This run uses the ASAP7 PDK with modified .lib files. The gates' delay, capacitance and power values were changed, so the results differ from those of the original ASAP7. The other PDK files (.lef, .gds, wire RC) are unchanged.

===== src/rtl/fixed_point_dot.sv =====
// Sequential fixed-point dot product: latches two vectors, streams element pairs
// through one multiplier, and returns the wrapped sum with a sticky overflow flag.

module fixed_point_mul #(
  parameter int W = 32,
  parameter int F = 16
) (
  input  logic [W-1:0] a,
  input  logic [W-1:0] b,
  output logic [W-1:0] p,
  output logic         ovf
);
  logic signed [2*W-1:0] a_ext;
  logic signed [2*W-1:0] b_ext;
  logic signed [2*W-1:0] full;
  logic signed [2*W-1:0] shifted;
  logic        [W:0]     hi;

  always_comb begin
    a_ext   = {{W{a[W-1]}}, a};
    b_ext   = {{W{b[W-1]}}, b};
    full    = a_ext * b_ext;
    shifted = full >>> F;
    p       = shifted[W-1:0];
    // Result fits only if everything above the kept sign bit is pure sign extension.
    hi      = shifted[2*W-1:W-1];
    ovf     = ~((&hi) | ~(|hi));
  end
endmodule

// state | meaning
// IDLE  | waiting for operands, in_ready=1
// ACC   | one multiply-accumulate per cycle, idx walks 0..N_TERMS-1
// DONE  | result presented until out_ready; may accept next operands same edge
module fixed_point_dot #(
  parameter int N_TERMS          = 4,
  parameter int FIXED_W          = 32,
  parameter int FIXED_FRACTION_W = 16
) (
  input  logic                            clk,
  input  logic                            rst_n,
  input  logic                            in_valid,
  output logic                            in_ready,
  input  logic [N_TERMS-1:0][FIXED_W-1:0] in_a,
  input  logic [N_TERMS-1:0][FIXED_W-1:0] in_b,
  output logic                            out_valid,
  input  logic                            out_ready,
  output logic [FIXED_W-1:0]              out_result,
  output logic                            out_overflow
);
  localparam int IDX_W = (N_TERMS > 1) ? $clog2(N_TERMS) : 1;
  localparam logic [IDX_W-1:0] LAST_IDX = IDX_W'(N_TERMS - 1);

  localparam logic [1:0] IDLE = 2'd0;
  localparam logic [1:0] ACC  = 2'd1;
  localparam logic [1:0] DONE = 2'd2;

  logic [1:0]                      state_q, state_d;
  logic [IDX_W-1:0]                idx_q, idx_d;
  logic [N_TERMS-1:0][FIXED_W-1:0] a_q, a_d;
  logic [N_TERMS-1:0][FIXED_W-1:0] b_q, b_d;
  logic [FIXED_W-1:0]              acc_q, acc_d;
  logic                            ovf_q, ovf_d;

  logic [FIXED_W-1:0] mul_a;
  logic [FIXED_W-1:0] mul_b;
  logic [FIXED_W-1:0] prod;
  logic               mul_ovf;
  logic [FIXED_W-1:0] sum;
  logic               add_ovf;
  logic               accept;

  assign mul_a = a_q[idx_q];
  assign mul_b = b_q[idx_q];

  fixed_point_mul #(
    .W (FIXED_W),
    .F (FIXED_FRACTION_W)
  ) u_mul (
    .a   (mul_a),
    .b   (mul_b),
    .p   (prod),
    .ovf (mul_ovf)
  );

  always_comb begin
    sum     = acc_q + prod;
    add_ovf = (acc_q[FIXED_W-1] == prod[FIXED_W-1]) &&
              (sum[FIXED_W-1] != acc_q[FIXED_W-1]);

    in_ready = (state_q == IDLE) || ((state_q == DONE) && out_ready);
    accept   = in_valid && in_ready;

    state_d = state_q;
    idx_d   = idx_q;
    a_d     = a_q;
    b_d     = b_q;
    acc_d   = acc_q;
    ovf_d   = ovf_q;

    case (state_q)
      ACC: begin
        acc_d = sum;
        ovf_d = ovf_q | mul_ovf | add_ovf;
        if (idx_q == LAST_IDX) begin
          idx_d   = '0;
          state_d = DONE;
        end else begin
          idx_d = idx_q + IDX_W'(1);
        end
      end
      DONE: begin
        if (out_ready) state_d = IDLE;
      end
      default: ;
    endcase

    // Accept overrides: entering from IDLE or straight out of DONE.
    if (accept) begin
      a_d     = in_a;
      b_d     = in_b;
      acc_d   = '0;
      ovf_d   = 1'b0;
      idx_d   = '0;
      state_d = ACC;
    end
  end

  always_ff @(posedge clk or negedge rst_n) begin
    if (!rst_n) begin
      state_q <= IDLE;
      idx_q   <= '0;
      a_q     <= '0;
      b_q     <= '0;
      acc_q   <= '0;
      ovf_q   <= 1'b0;
    end else begin
      state_q <= state_d;
      idx_q   <= idx_d;
      a_q     <= a_d;
      b_q     <= b_d;
      acc_q   <= acc_d;
      ovf_q   <= ovf_d;
    end
  end

  assign out_valid    = (state_q == DONE);
  assign out_result   = acc_q;
  assign out_overflow = ovf_q;

endmodule


===== config.mk =====
export PLATFORM = asap7
export DESIGN_NAME = fixed_point_dot
export DESIGN_NICKNAME = d
export VERILOG_FILES = /design/src/rtl/fixed_point_dot.sv
export SDC_FILE = /design/constraint.sdc
export NUM_CORES = 2
export LEC_CHECK = 0
export BC_NLDM_LIB_FILES = /design/modified/asap7sc7p5t_AO_RVT_FF_nldm_211120.lib /design/modified/asap7sc7p5t_INVBUF_RVT_FF_nldm_220122.lib /design/modified/asap7sc7p5t_OA_RVT_FF_nldm_211120.lib /design/modified/asap7sc7p5t_SIMPLE_RVT_FF_nldm_211120.lib /design/modified/asap7sc7p5t_SEQ_RVT_FF_nldm_220123.lib
export BUFFER_PORTS_ARGS = -buffer_cell BUFx2_ASAP7_75t_R
export CORE_UTILIZATION = 40
export CORNER = BC
export CTS_CLUSTER_SIZE = 16
export DETAILED_ROUTE_END_ITERATION = 8
export GPL_TIMING_DRIVEN = 0
export PLACE_DENSITY = 0.66
export SETUP_SLACK_MARGIN = 30.0
export SYNTH_ARGS = -nofsm -noshare
export SYNTH_HDL_FRONTEND = slang
export SYNTH_SLANG_ARGS = --single-unit

===== constraint.sdc =====
# times in ps, capacitances in fF
create_clock -name clk -period 5900 [get_ports clk]
set_input_delay 1770 -clock clk [delete_from_list [all_inputs] [get_ports clk]]
set_output_delay 1770 -clock clk [all_outputs]
set_load 0.5 [all_outputs]

===== asap7_excerpts/config.mk =====
# Excerpt of asap7/config.mk
# The design's config.mk overrides what is set with ?=.
export DONT_USE_CELLS          = *x1p*_ASAP7* *xp*_ASAP7*
export DONT_USE_CELLS          += SDF* ICG*
export MIN_ROUTING_LAYER       ?= M2
export MIN_CLK_ROUTING_LAYER   ?= M4
export MAX_ROUTING_LAYER       ?= M7

===== asap7_excerpts/tech.lef =====
# Excerpt of asap7/lef/asap7_tech_1x_201209.lef
LAYER M2
  TYPE ROUTING ;
  DIRECTION HORIZONTAL ;
  WIDTH 0.018 ;
  PITCH 0.045 0.036 ;
END M2
LAYER M3
  TYPE ROUTING ;
  DIRECTION VERTICAL ;
  PITCH 0.036 ;
  WIDTH 0.018 ;
END M3
LAYER M4
  TYPE ROUTING ;
  DIRECTION HORIZONTAL ;
  PITCH 0.048 ;
  WIDTH 0.024 ;
END M4
LAYER M5
  TYPE ROUTING ;
  DIRECTION VERTICAL ;
  PITCH 0.048 ;
  WIDTH 0.024 ;
END M5
LAYER M6
  TYPE ROUTING ;
  DIRECTION HORIZONTAL ;
  PITCH 0.064 ;
  WIDTH 0.032 ;
END M6
LAYER M7
  TYPE ROUTING ;
  DIRECTION VERTICAL ;
  PITCH 0.064 ;
  WIDTH 0.032 ;
  TYPE ROUTING ;
  DIRECTION VERTICAL ;
END M7
# Excerpt of asap7/lef/asap7sc7p5t_28_R_1x_220121a.lef
SITE asap7sc7p5t
  CLASS CORE ;
  SIZE 0.054 BY 0.270 ;
END asap7sc7p5t

===== asap7_excerpts/setRC.tcl =====
# Excerpt of asap7/setRC.tcl
# kohm/um and fF/um, for estimates until the routed wires are extracted.
set_layer_rc -layer M2 -resistance 4.62311E-02 -capacitance 1.84542E-01
set_layer_rc -layer M3 -resistance 3.63251E-02 -capacitance 1.53955E-01
set_layer_rc -layer M4 -resistance 2.03083E-02 -capacitance 1.89434E-01
set_layer_rc -layer M5 -resistance 1.93005E-02 -capacitance 1.71593E-01
set_layer_rc -layer M6 -resistance 1.18619E-02 -capacitance 1.76146E-01
set_layer_rc -layer M7 -resistance 1.25311E-02 -capacitance 1.47030E-01
set_wire_rc -signal -resistance 3.23151E-02 -capacitance 1.73323E-01
set_wire_rc -clock -resistance 5.13971E-02 -capacitance 1.44549E-01

===== asap7_excerpts/modified/cells.lib =====
/* modified .lib (not the original values) */
/* An excerpt, not the whole library; the values are the modified ones that the flow read. Cells:
   for some kinds of gate, the type with the most total area after synthesis. It also covers part of
   the worst setup path after layout. Delay tables are given for some arcs of that path, cut to the
   rows and columns near its slews and loads. Further tables are examples, with their first few
   index points only. Units and nominal conditions, the same in each file, are given once. Other
   cells, attributes and tables are omitted. */
/* /design/modified/asap7sc7p5t_AO_RVT_FF_nldm_211120.lib (modified) */
library (asap7sc7p5t_AO_RVT_FF_nldm_211120) {
  delay_model : table_lookup;
  capacitive_load_unit (1,ff);
  leakage_power_unit : "1pW";
  time_unit : "1ps";
  voltage_unit : "1V";
  nom_voltage : 0.77;
  lu_table_template (delay_template_7x7_x1) {
    variable_1 : input_net_transition;
    variable_2 : total_output_net_capacitance;
  }
  cell (AO21x1_ASAP7_75t_R) {
    area : 0.08748;
    leakage_power () {
      value : 57.4106;
    }
    pin (Y) {
      direction : output;
      function : "(A1 * A2) + (B)";
      timing () {
        related_pin : "A1";
        timing_sense : positive_unate;
        timing_type : combinational;
        cell_rise (delay_template_7x7_x1) {
          index_1 ("5, 10");
          index_2 ("0.72, 1.44, 2.88");
          values ( \
            "16.8585, 19.9686, 25.5391", \
            "18.0589, 21.174, 26.7372" \
          );
        }
      }
    }
    pin (A1) {
      direction : input;
      capacitance : 0.80601;
    }
    pin (A2) {
      direction : input;
      capacitance : 0.824425;
    }
    pin (B) {
      direction : input;
      capacitance : 0.824802;
    }
  }
}
/* /design/modified/asap7sc7p5t_INVBUF_RVT_FF_nldm_220122.lib (modified) */
library (asap7sc7p5t_INVBUF_RVT_FF_nldm_211120) {
  lu_table_template (delay_template_7x7_x1) {
    variable_1 : input_net_transition;
    variable_2 : total_output_net_capacitance;
  }
  power_lut_template (power_template_7x7_x1) {
    variable_1 : input_transition_time;
    variable_2 : total_output_net_capacitance;
  }
  cell (BUFx2_ASAP7_75t_R) {
    area : 0.0729;
    leakage_power () {
      value : 55.6663;
    }
    pin (Y) {
      direction : output;
      function : "A";
      timing () {
        related_pin : "A";
        timing_sense : positive_unate;
        timing_type : combinational;
        cell_fall (delay_template_7x7_x1) {
          index_1 ("5, 10, 20, 40, 80");
          index_2 ("1.44, 2.88, 5.76, 11.52, 23.04, 46.08");
          values ( \
            "15.6723, 18.2584, 22.7226, 30.8447, 46.5914, 77.9288", \
            "17.5886, 20.1768, 24.6066, 32.7263, 48.4904, 79.8173", \
            "21.2456, 23.8439, 28.2769, 36.3472, 52.1027, 83.4502", \
            "26.8083, 29.5581, 34.1422, 42.3185, 58.0941, 89.416", \
            "34.5549, 37.5194, 42.2299, 50.6326, 66.3663, 97.6386" \
          );
        }
      }
    }
    pin (A) {
      direction : input;
      capacitance : 0.738614;
    }
  }
  cell (INVx1_ASAP7_75t_R) {
    area : 0.04374;
    leakage_power () {
      value : 23.4837;
    }
    pin (Y) {
      direction : output;
      function : "!A";
      timing () {
        related_pin : "A";
        timing_sense : negative_unate;
        timing_type : combinational;
        cell_rise (delay_template_7x7_x1) {
          index_1 ("5, 10, 20");
          index_2 ("0.72, 1.44, 2.88");
          values ( \
            "7.92801, 10.9425, 16.8454", \
            "10.1841, 13.5095, 19.3858", \
            "13.377, 17.7941, 24.7544" \
          );
        }
      }
      internal_power () {
        related_pin : "A";
        rise_power (power_template_7x7_x1) {
          index_1 ("5, 10");
          index_2 ("0.72, 1.44");
          values ( \
            "0.103035, 0.106117", \
            "0.0992053, 0.10106" \
          );
        }
      }
    }
    pin (A) {
      direction : input;
      capacitance : 0.656367;
    }
  }
}
/* /design/modified/asap7sc7p5t_OA_RVT_FF_nldm_211120.lib (modified) */
library (asap7sc7p5t_OA_RVT_FF_nldm_211120) {
  lu_table_template (delay_template_7x7_x1) {
    variable_1 : input_net_transition;
    variable_2 : total_output_net_capacitance;
  }
  cell (OA211x2_ASAP7_75t_R) {
    area : 0.11664;
    leakage_power () {
      value : 71.4155;
    }
    pin (Y) {
      direction : output;
      function : "(A1 * B * C) + (A2 * B * C)";
    }
    pin (A1) {
      direction : input;
      capacitance : 0.530343;
    }
    pin (A2) {
      direction : input;
      capacitance : 0.559011;
    }
    pin (B) {
      direction : input;
      capacitance : 0.428277;
    }
    pin (C) {
      direction : input;
      capacitance : 0.438316;
    }
  }
  cell (OA21x2_ASAP7_75t_R) {
    area : 0.10206;
    pin (Y) {
      direction : output;
      function : "(A1 * B) + (A2 * B)";
      timing () {
        related_pin : "A2";
        timing_sense : positive_unate;
        timing_type : combinational;
        cell_fall (delay_template_7x7_x1) {
          index_1 ("5, 10, 20");
          index_2 ("1.44, 2.88");
          values ( \
            "20.4379, 23.4447", \
            "22.1284, 25.0735", \
            "25.7582, 28.7177" \
          );
        }
      }
    }
    pin (A1) {
      direction : input;
      capacitance : 0.60599;
    }
    pin (A2) {
      direction : input;
      capacitance : 0.63552;
    }
    pin (B) {
      direction : input;
      capacitance : 0.623595;
    }
  }
}
/* /design/modified/asap7sc7p5t_SIMPLE_RVT_FF_nldm_211120.lib (modified) */
library (asap7sc7p5t_SIMPLE_RVT_FF_nldm_250407) {
  lu_table_template (delay_template_7x7) {
    variable_1 : input_net_transition;
    variable_2 : total_output_net_capacitance;
  }
  power_lut_template (power_template_7x7) {
    variable_1 : input_transition_time;
    variable_2 : total_output_net_capacitance;
  }
  cell (AND2x2_ASAP7_75t_R) {
    area : 0.08748;
    cell_leakage_power : 31.0724;
    leakage_power () {
      value : 31.0724;
    }
    pin (Y) {
      direction : output;
      function : "(A * B)";
      timing () {
        related_pin : "A";
        timing_sense : positive_unate;
        timing_type : combinational;
        cell_rise (delay_template_7x7) {
          index_1 ("5, 10, 20");
          index_2 ("1.44, 2.88");
          values ( \
            "19.2043, 22.4927", \
            "20.4862, 23.7714", \
            "22.7738, 26.0765" \
          );
        }
      }
    }
    pin (A) {
      direction : input;
      capacitance : 0.576838;
    }
    pin (B) {
      direction : input;
      capacitance : 0.588551;
    }
  }
  cell (FAx1_ASAP7_75t_R) {
    area : 0.20412;
    cell_leakage_power : 56.7177;
    leakage_power () {
      value : 56.7177;
    }
    pin (CON) {
      direction : output;
      function : "(!A * !B) + (!A * !CI) + (!B * !CI)";
      timing () {
        related_pin : "A";
        timing_sense : negative_unate;
        timing_type : combinational;
        cell_rise (delay_template_7x7) {
          index_1 ("5, 10, 20");
          index_2 ("0.72, 1.44");
          values ( \
            "20.2264, 25.6694", \
            "22.1766, 27.6379", \
            "25.744, 31.2051" \
          );
        }
      }
      internal_power () {
        related_pin : "CI";
        rise_power (power_template_7x7) {
          index_1 ("5, 10, 20");
          index_2 ("0.72, 1.44, 2.88");
          values ( \
            "0.670917, 0.675538, 0.678941", \
            "0.661044, 0.66829, 0.674548", \
            "0.645508, 0.656077, 0.666329" \
          );
        }
      }
    }
    pin (SN) {
      direction : output;
      function : "(A * B * !CI) + (A * !B * CI) + (!A * B * CI) + (!A * !B * !CI)";
    }
    pin (A) {
      direction : input;
      capacitance : 2.45194;
    }
    pin (B) {
      direction : input;
      capacitance : 2.69038;
    }
    pin (CI) {
      direction : input;
      capacitance : 1.98155;
    }
  }
  cell (NAND2x1_ASAP7_75t_R) {
    area : 0.08748;
    cell_leakage_power : 33.5905;
    leakage_power () {
      value : 33.5905;
    }
    pin (Y) {
      direction : output;
      function : "(!A) + (!B)";
      timing () {
        related_pin : "A";
        timing_sense : negative_unate;
        timing_type : combinational;
        cell_rise (delay_template_7x7) {
          index_1 ("5, 10, 20");
          index_2 ("0.72, 1.44, 2.88");
          values ( \
            "7.91004, 9.95234, 13.9223", \
            "9.58186, 11.6364, 15.6333", \
            "12.5402, 14.9847, 19.1393" \
          );
        }
      }
    }
    pin (A) {
      direction : input;
      capacitance : 1.2732;
    }
    pin (B) {
      direction : input;
      capacitance : 1.27505;
    }
  }
  cell (NOR2x1_ASAP7_75t_R) {
    area : 0.08748;
    cell_leakage_power : 27.065;
    leakage_power () {
      value : 27.065;
    }
    pin (Y) {
      direction : output;
      function : "(!A * !B)";
      timing () {
        related_pin : "A";
        timing_sense : negative_unate;
        timing_type : combinational;
        cell_rise (delay_template_7x7) {
          index_1 ("5, 10, 20");
          index_2 ("0.72, 1.44, 2.88");
          values ( \
            "10.7085, 13.6899, 19.5212", \
            "12.632, 15.7086, 21.569", \
            "15.1101, 18.7782, 25.2901" \
          );
        }
      }
    }
    pin (A) {
      direction : input;
      capacitance : 1.34001;
    }
    pin (B) {
      direction : input;
      capacitance : 1.35815;
    }
  }
  cell (OR2x2_ASAP7_75t_R) {
    area : 0.08748;
    cell_leakage_power : 38.4476;
    leakage_power () {
      value : 38.4476;
    }
    pin (Y) {
      direction : output;
      function : "(A) + (B)";
      timing () {
        related_pin : "A";
        timing_sense : positive_unate;
        timing_type : combinational;
        cell_rise (delay_template_7x7) {
          index_1 ("5, 10");
          index_2 ("1.44, 2.88, 5.76");
          values ( \
            "21.4256, 24.9585, 31.1867", \
            "23.7666, 27.2904, 33.5301" \
          );
        }
      }
    }
    pin (A) {
      direction : input;
      capacitance : 0.694684;
    }
    pin (B) {
      direction : input;
      capacitance : 0.692171;
    }
  }
  cell (TIEHIx1_ASAP7_75t_R) {
    area : 0.04374;
    cell_leakage_power : 0.345938;
    leakage_power () {
      value : 0.345938;
    }
    pin (H) {
      direction : output;
      function : "1";
    }
  }
  cell (XNOR2x2_ASAP7_75t_R) {
    area : 0.16038;
    cell_leakage_power : 83.3571;
    leakage_power () {
      value : 83.3571;
    }
    pin (Y) {
      direction : output;
      function : "(A * B) + (!A * !B)";
      timing () {
        related_pin : "A";
        timing_sense : non_unate;
        timing_type : combinational;
        cell_rise (delay_template_7x7) {
          index_1 ("5, 10");
          index_2 ("1.44, 2.88, 5.76");
          values ( \
            "31.9324, 35.4242, 41.6932", \
            "33.7117, 37.2118, 43.4745" \
          );
        }
      }
    }
    pin (A) {
      direction : input;
      capacitance : 1.5476;
    }
    pin (B) {
      direction : input;
      capacitance : 1.45051;
    }
  }
}
/* /design/modified/asap7sc7p5t_SEQ_RVT_FF_nldm_220123.lib (modified) */
library (asap7sc7p5t_SEQ_RVT_FF_nldm_220123) {
  lu_table_template (delay_template_7x7) {
    variable_1 : input_net_transition;
    variable_2 : total_output_net_capacitance;
  }
  power_lut_template (passive_power_template_7x1) {
    variable_1 : input_transition_time;
  }
  cell (DFFASRHQNx1_ASAP7_75t_R) {
    area : 0.37908;
    leakage_power () {
      value : 133.47;
    }
    pin (QN) {
      direction : output;
      function : "IQN";
      timing () {
        related_pin : "CLK";
        timing_sense : non_unate;
        timing_type : rising_edge;
        cell_rise (delay_template_7x7) {
          index_1 ("5, 10");
          index_2 ("0.72, 1.44");
          values ( \
            "45.8104, 50.19", \
            "47.6892, 52.0812" \
          );
        }
      }
    }
    pin (CLK) {
      direction : input;
      capacitance : 0.62894;
      internal_power () {
        when : "(!D * !RESETN * !SETN * !QN)";
        rise_power (passive_power_template_7x1) {
          index_1 ("5, 10, 20");
          values ( \
            "0.3345, 0.32966, 0.324972" \
          );
        }
      }
    }
    pin (D) {
      direction : input;
      capacitance : 0.779286;
    }
    pin (RESETN) {
      direction : input;
      capacitance : 1.00364;
    }
    pin (SETN) {
      direction : input;
      capacitance : 1.45558;
    }
    ff (IQN,IQNN) {
      clear : "!SETN";
      clocked_on : "CLK";
      next_state : "!D";
      preset : "!RESETN";
    }
  }
}

The following results are with the modified .lib, not the original.
======== Use of the excerpt's cells after synthesis ========
instances and area
  cell              number  total area (µm²)
  FAx1              1023    208.815
  DFFASRHQNx1       293     111.070
  INVx1             1840    80.482
  AND2x2            719     62.898
  NAND2x1           534     46.714
  AO21x1            453     39.628
  XNOR2x2           218     34.963
  BUFx2             348     25.369
  NOR2x1            289     25.282
  OA211x2           88      10.264
  OA21x2            91      9.287
  OR2x2             94      8.223
  TIEHIx1           1       0.044
  other types (32)  829     103.999
  total             6820    767.039

======== Slew, load and delay along the final worst setup path ========
Loads are pin plus wire capacitance. Wire resistance can move a delay away from a plain table lookup.
launch
  kind .................................... input -> output
  input arrival ........................... 1770.0 ps
arcs
  cell    timing arc  transitions  wire delay to the input (ps)  input slew (ps)  fanout  output load (fF)  cell delay (ps)  output arrival (ps)
  BUFx2   A->Y        fall->fall   0.2                           0.8              2       2.68              16.1             1786.3
  OA21x2  A2->Y       fall->fall   0.2                           12.0             1       0.83              21.6             1808.2
  BUFx2   A->Y        fall->fall   0.1                           9.0              5       4.45              22.0             1830.2
  BUFx2   A->Y        fall->fall   0.4                           17.5             10      13.56             36.5             1867.1
  BUFx2   A->Y        fall->fall   1.7                           46.8             10      7.86              38.0             1906.8
  BUFx2   A->Y        fall->fall   1.2                           29.0             1       0.95              22.8             1930.8
end of the path
  data arrival time ....................... 1930.9 ps
  data required time ...................... 4130.0 ps
  path slack .............................. 2199.1 ps

The following results are with the modified .lib, not the original.
==> results.py <==
metrics = {
    "routing": {
        "final_antenna_net_count": 0,
        "wl_per_cell_um": 2.87,
        "wirelength_mm": 22.5,
        "drt_iter0_drc": 1545,
        "drc": 0,
        "via_per_inst": 7.41,
        "drt_pre_antenna_iters": 5,
        "vias": 58128,
    },
    "timing": {
        "setup_viol": 0,
        "fin_crit_ps": 3701,
        "worst_slew_pin_slew_ps": 275,
        "skew_ps": 15.7,
        "timing.final.crit_share_pct": 62.7,
        "hold_viol_final": 0,
        "slew_violations": 0,
        "max_freq_mhz": 270,
        "rsz0062_at_grt": "no",
        "fin_setup_tns_ps": 0,
        "maxSlewHeadroom_pct": 14.2,
    },
    "final_layout": {
        "nets": 8719,
        "final_common_cell": "INVx1",
        "area_growth_pct": 7.60,
        "final_cell_mix": "1840 x INVx1, 1023 x FAx1, 719 x AND2x2",
        "fillers": 9880,
        "drive_above_1_share_pct": 29.5,
        "final_core_util_pct": 43.4,
        "diodes": 0,
    },
    "floorplanning": {
        "ios": 295,
        "die-area_um2": 2100,
        "die_w_um": 45.8,
        "fp-row-count": 161,
        "initial_core_util_pct": 40.3,
        "core_area_um2": 1900,
        "die_height_um": 45.8,
    },
    "synth": {
        "seq_area_frac_synth_pct": 14.5,
        "yosysWarnings": 1,
        "synth_area_um2": 767,
        "synthFlopType": "DFFASRHQNx1",
        "postSynthCellCount": 6820,
        "ys_seq_elements": 293,
        "ys_async_sr_fraction_pct": 100,
        "ys_types": 45,
        "syn_area_per_cell_um2": 0.112,
    },
    "placement": {
        "portBuffers": 294,
        "place_hpwl_mm": 19.3,
        "gp_congestion": 0.690,
    },
    "critical_path": {
        "rr_worst_depth": 52,
        "crit_fanout": 10,
        "required_ps": 4130,
        "startpoint_type": "input port",
        "r2r_end": "out_result[24]",
        "end_kind": "output pin",
        "r2r_start": "idx_q[0]",
        "critical_path_class": "input port to output pin",
        "r2r_setup_slack_ps": 3610,
        "startpoint": "out_ready",
        "endpoint": "in_ready",
        "arrival_ps": 1931,
    },
    "global_routing": {
        "track_usage_pct": 12.9,
        "gr-total-overflow": 0,
        "grt_pass1_wl_mm": 33.1,
        "grt_max_degree": 80,
        "grt_pass1_vias": 54186,
    },
    "cts": {
        "cts_tree": "built",
        "cts_buffers": 22,
        "htreeDepth": 1,
        "cts_resized": 0,
        "clk_path_buf_depth": 3,
        "cts_setup_buffers": 0,
        "clock_latency_ps": 97,
        "cts_sinks": 293,
        "cts_hold_buf": 0,
        "clk_pin_slew_ps": 15,
        "cts-root-buf": "BUFx16f",
    },
    "flow_run": {
        "maxCapViolations": 0,
    },
    "status": {
        "outcome": "finished, final reports clean",
    },
    "hold_path": {
        "min_path_type": "flop to flop",
    },
}
==> how the worst min path moves through the flow <==
stage,cells after the start,to,startpoint,slack [ps]
finish,1,state_q[1],state_q[0],65
global route,1,state_q[1],state_q[0],66
CTS,1,state_q[1],state_q[0],64
detailed placement,1,state_q[1],state_q[0],65
global placement,1,state_q[1],state_q[0],64
floorplan,1,state_q[1],state_q[0],60
==> cell type report <==
type,instances,area [um^2],area share (%)
Timing Repair Buffer,300,23.8,2.88
Inverter,1842,80.7,9.77
Clock inverter,3,0.248,0.0300
Buffer,353,26.0,3.15
Clock buffer,23,9.71,1.18
Sequential cell,293,111,13.5
Tap cell,403,11.8,1.42
Multi-Input combinational cell,4331,549,66.6
Tie cell,293,12.8,1.55
==> Yosys cell counts (all sizes together) (6+ instances only) <==
cell | n | area, um^2
AO211 | 27 | 6.30
OR4 | 39 | 4.01
INV | 1842 | 80.6
OA21 | 91 | 9.29
AND4 | 24 | 2.45
AO221 | 8 | 1.17
DFFASRHQN | 293 | 111
AND5 | 9 | 1.05
BUF | 353 | 26.0
AOI211 | 24 | 4.20
AO21 | 458 | 40.1
FA | 1023 | 209
AO32 | 12 | 1.40
XNOR2 | 221 | 35.5
OAI21 | 55 | 6.42
AO22 | 6 | 0.787
OA211 | 88 | 10.3
AO31 | 10 | 2.33
MAJ | 116 | 15.2
OA31 | 13 | 2.84
NOR2 | 289 | 25.3
NAND2 | 534 | 46.7
OR3 | 62 | 5.42
AND3 | 211 | 18.5
AOI22 | 10 | 1.46
XOR2 | 131 | 21.0
AND2 | 719 | 62.9
OR2 | 94 | 8.22
NAND3 | 12 | 1.92
AOI21 | 32 | 3.73
==> cells by family after synthesis <==
logic type / after synthesis / synth area share, %
xor gates and xnor gates: 352 / 7.37
other: 1 / 0.00570
adders and majority gates: 1139 / 29.2
DFF: 293 / 14.5
and+or+nand+nor: 2001 / 23.1
AOI/OAI and AO/OA: 839 / 11.9
buffers and inverters: 2195 / 13.9
==> through the flow <==
stage | cells | hold WS, ps | setup slack, ps | area, um^2
finish | 7841 | 64.6 | 2199 | 825
global route | 7841 | 66.0 | 2196 | 825
CTS | 7841 | 64.3 | 2200 | 825
detailed placement | 7815 | 64.5 | 2201 | 815
global placement | 7809 | 63.5 | 2201 | 813
floorplan | 7112 | 60.4 | 2262 | 780
==> flip-flops by register name, summed over array words and instances (netlist names) <==
signal        flops
a_q             128
b_q             128
out_result       32
out_overflow      1
idx_q             2
state_q           2
==> worst max-delay path, cell delays in order <==
cell and delay, ps:
BUFx2 16, OA21x2 22, BUFx2 22, BUFx2 36, BUFx2 38, BUFx2 23
==> layer usage <==
| metal | track usage [%] | routed length, um | up-vias | share of wire [%] |
|---|---|---|---|---|
| M1 | - | - | 18808 | - |
| M2 | 27.8 | 6730 | 33537 | 30 |
| M3 | 26.8 | 11100 | 5232 | 49 |
| M4 | 6.00 | 3900 | 513 | 17 |
| M5 | 2.33 | 699 | 30 | 3.1 |
| M6 | 0.0786 | 33 | 8 | 0.15 |
| M7 | 0.0630 | 16 | - | 0.071 |
Power is not shown: default switching activity piles up to over one toggle a cycle in this logic, so the estimate is an artifact.
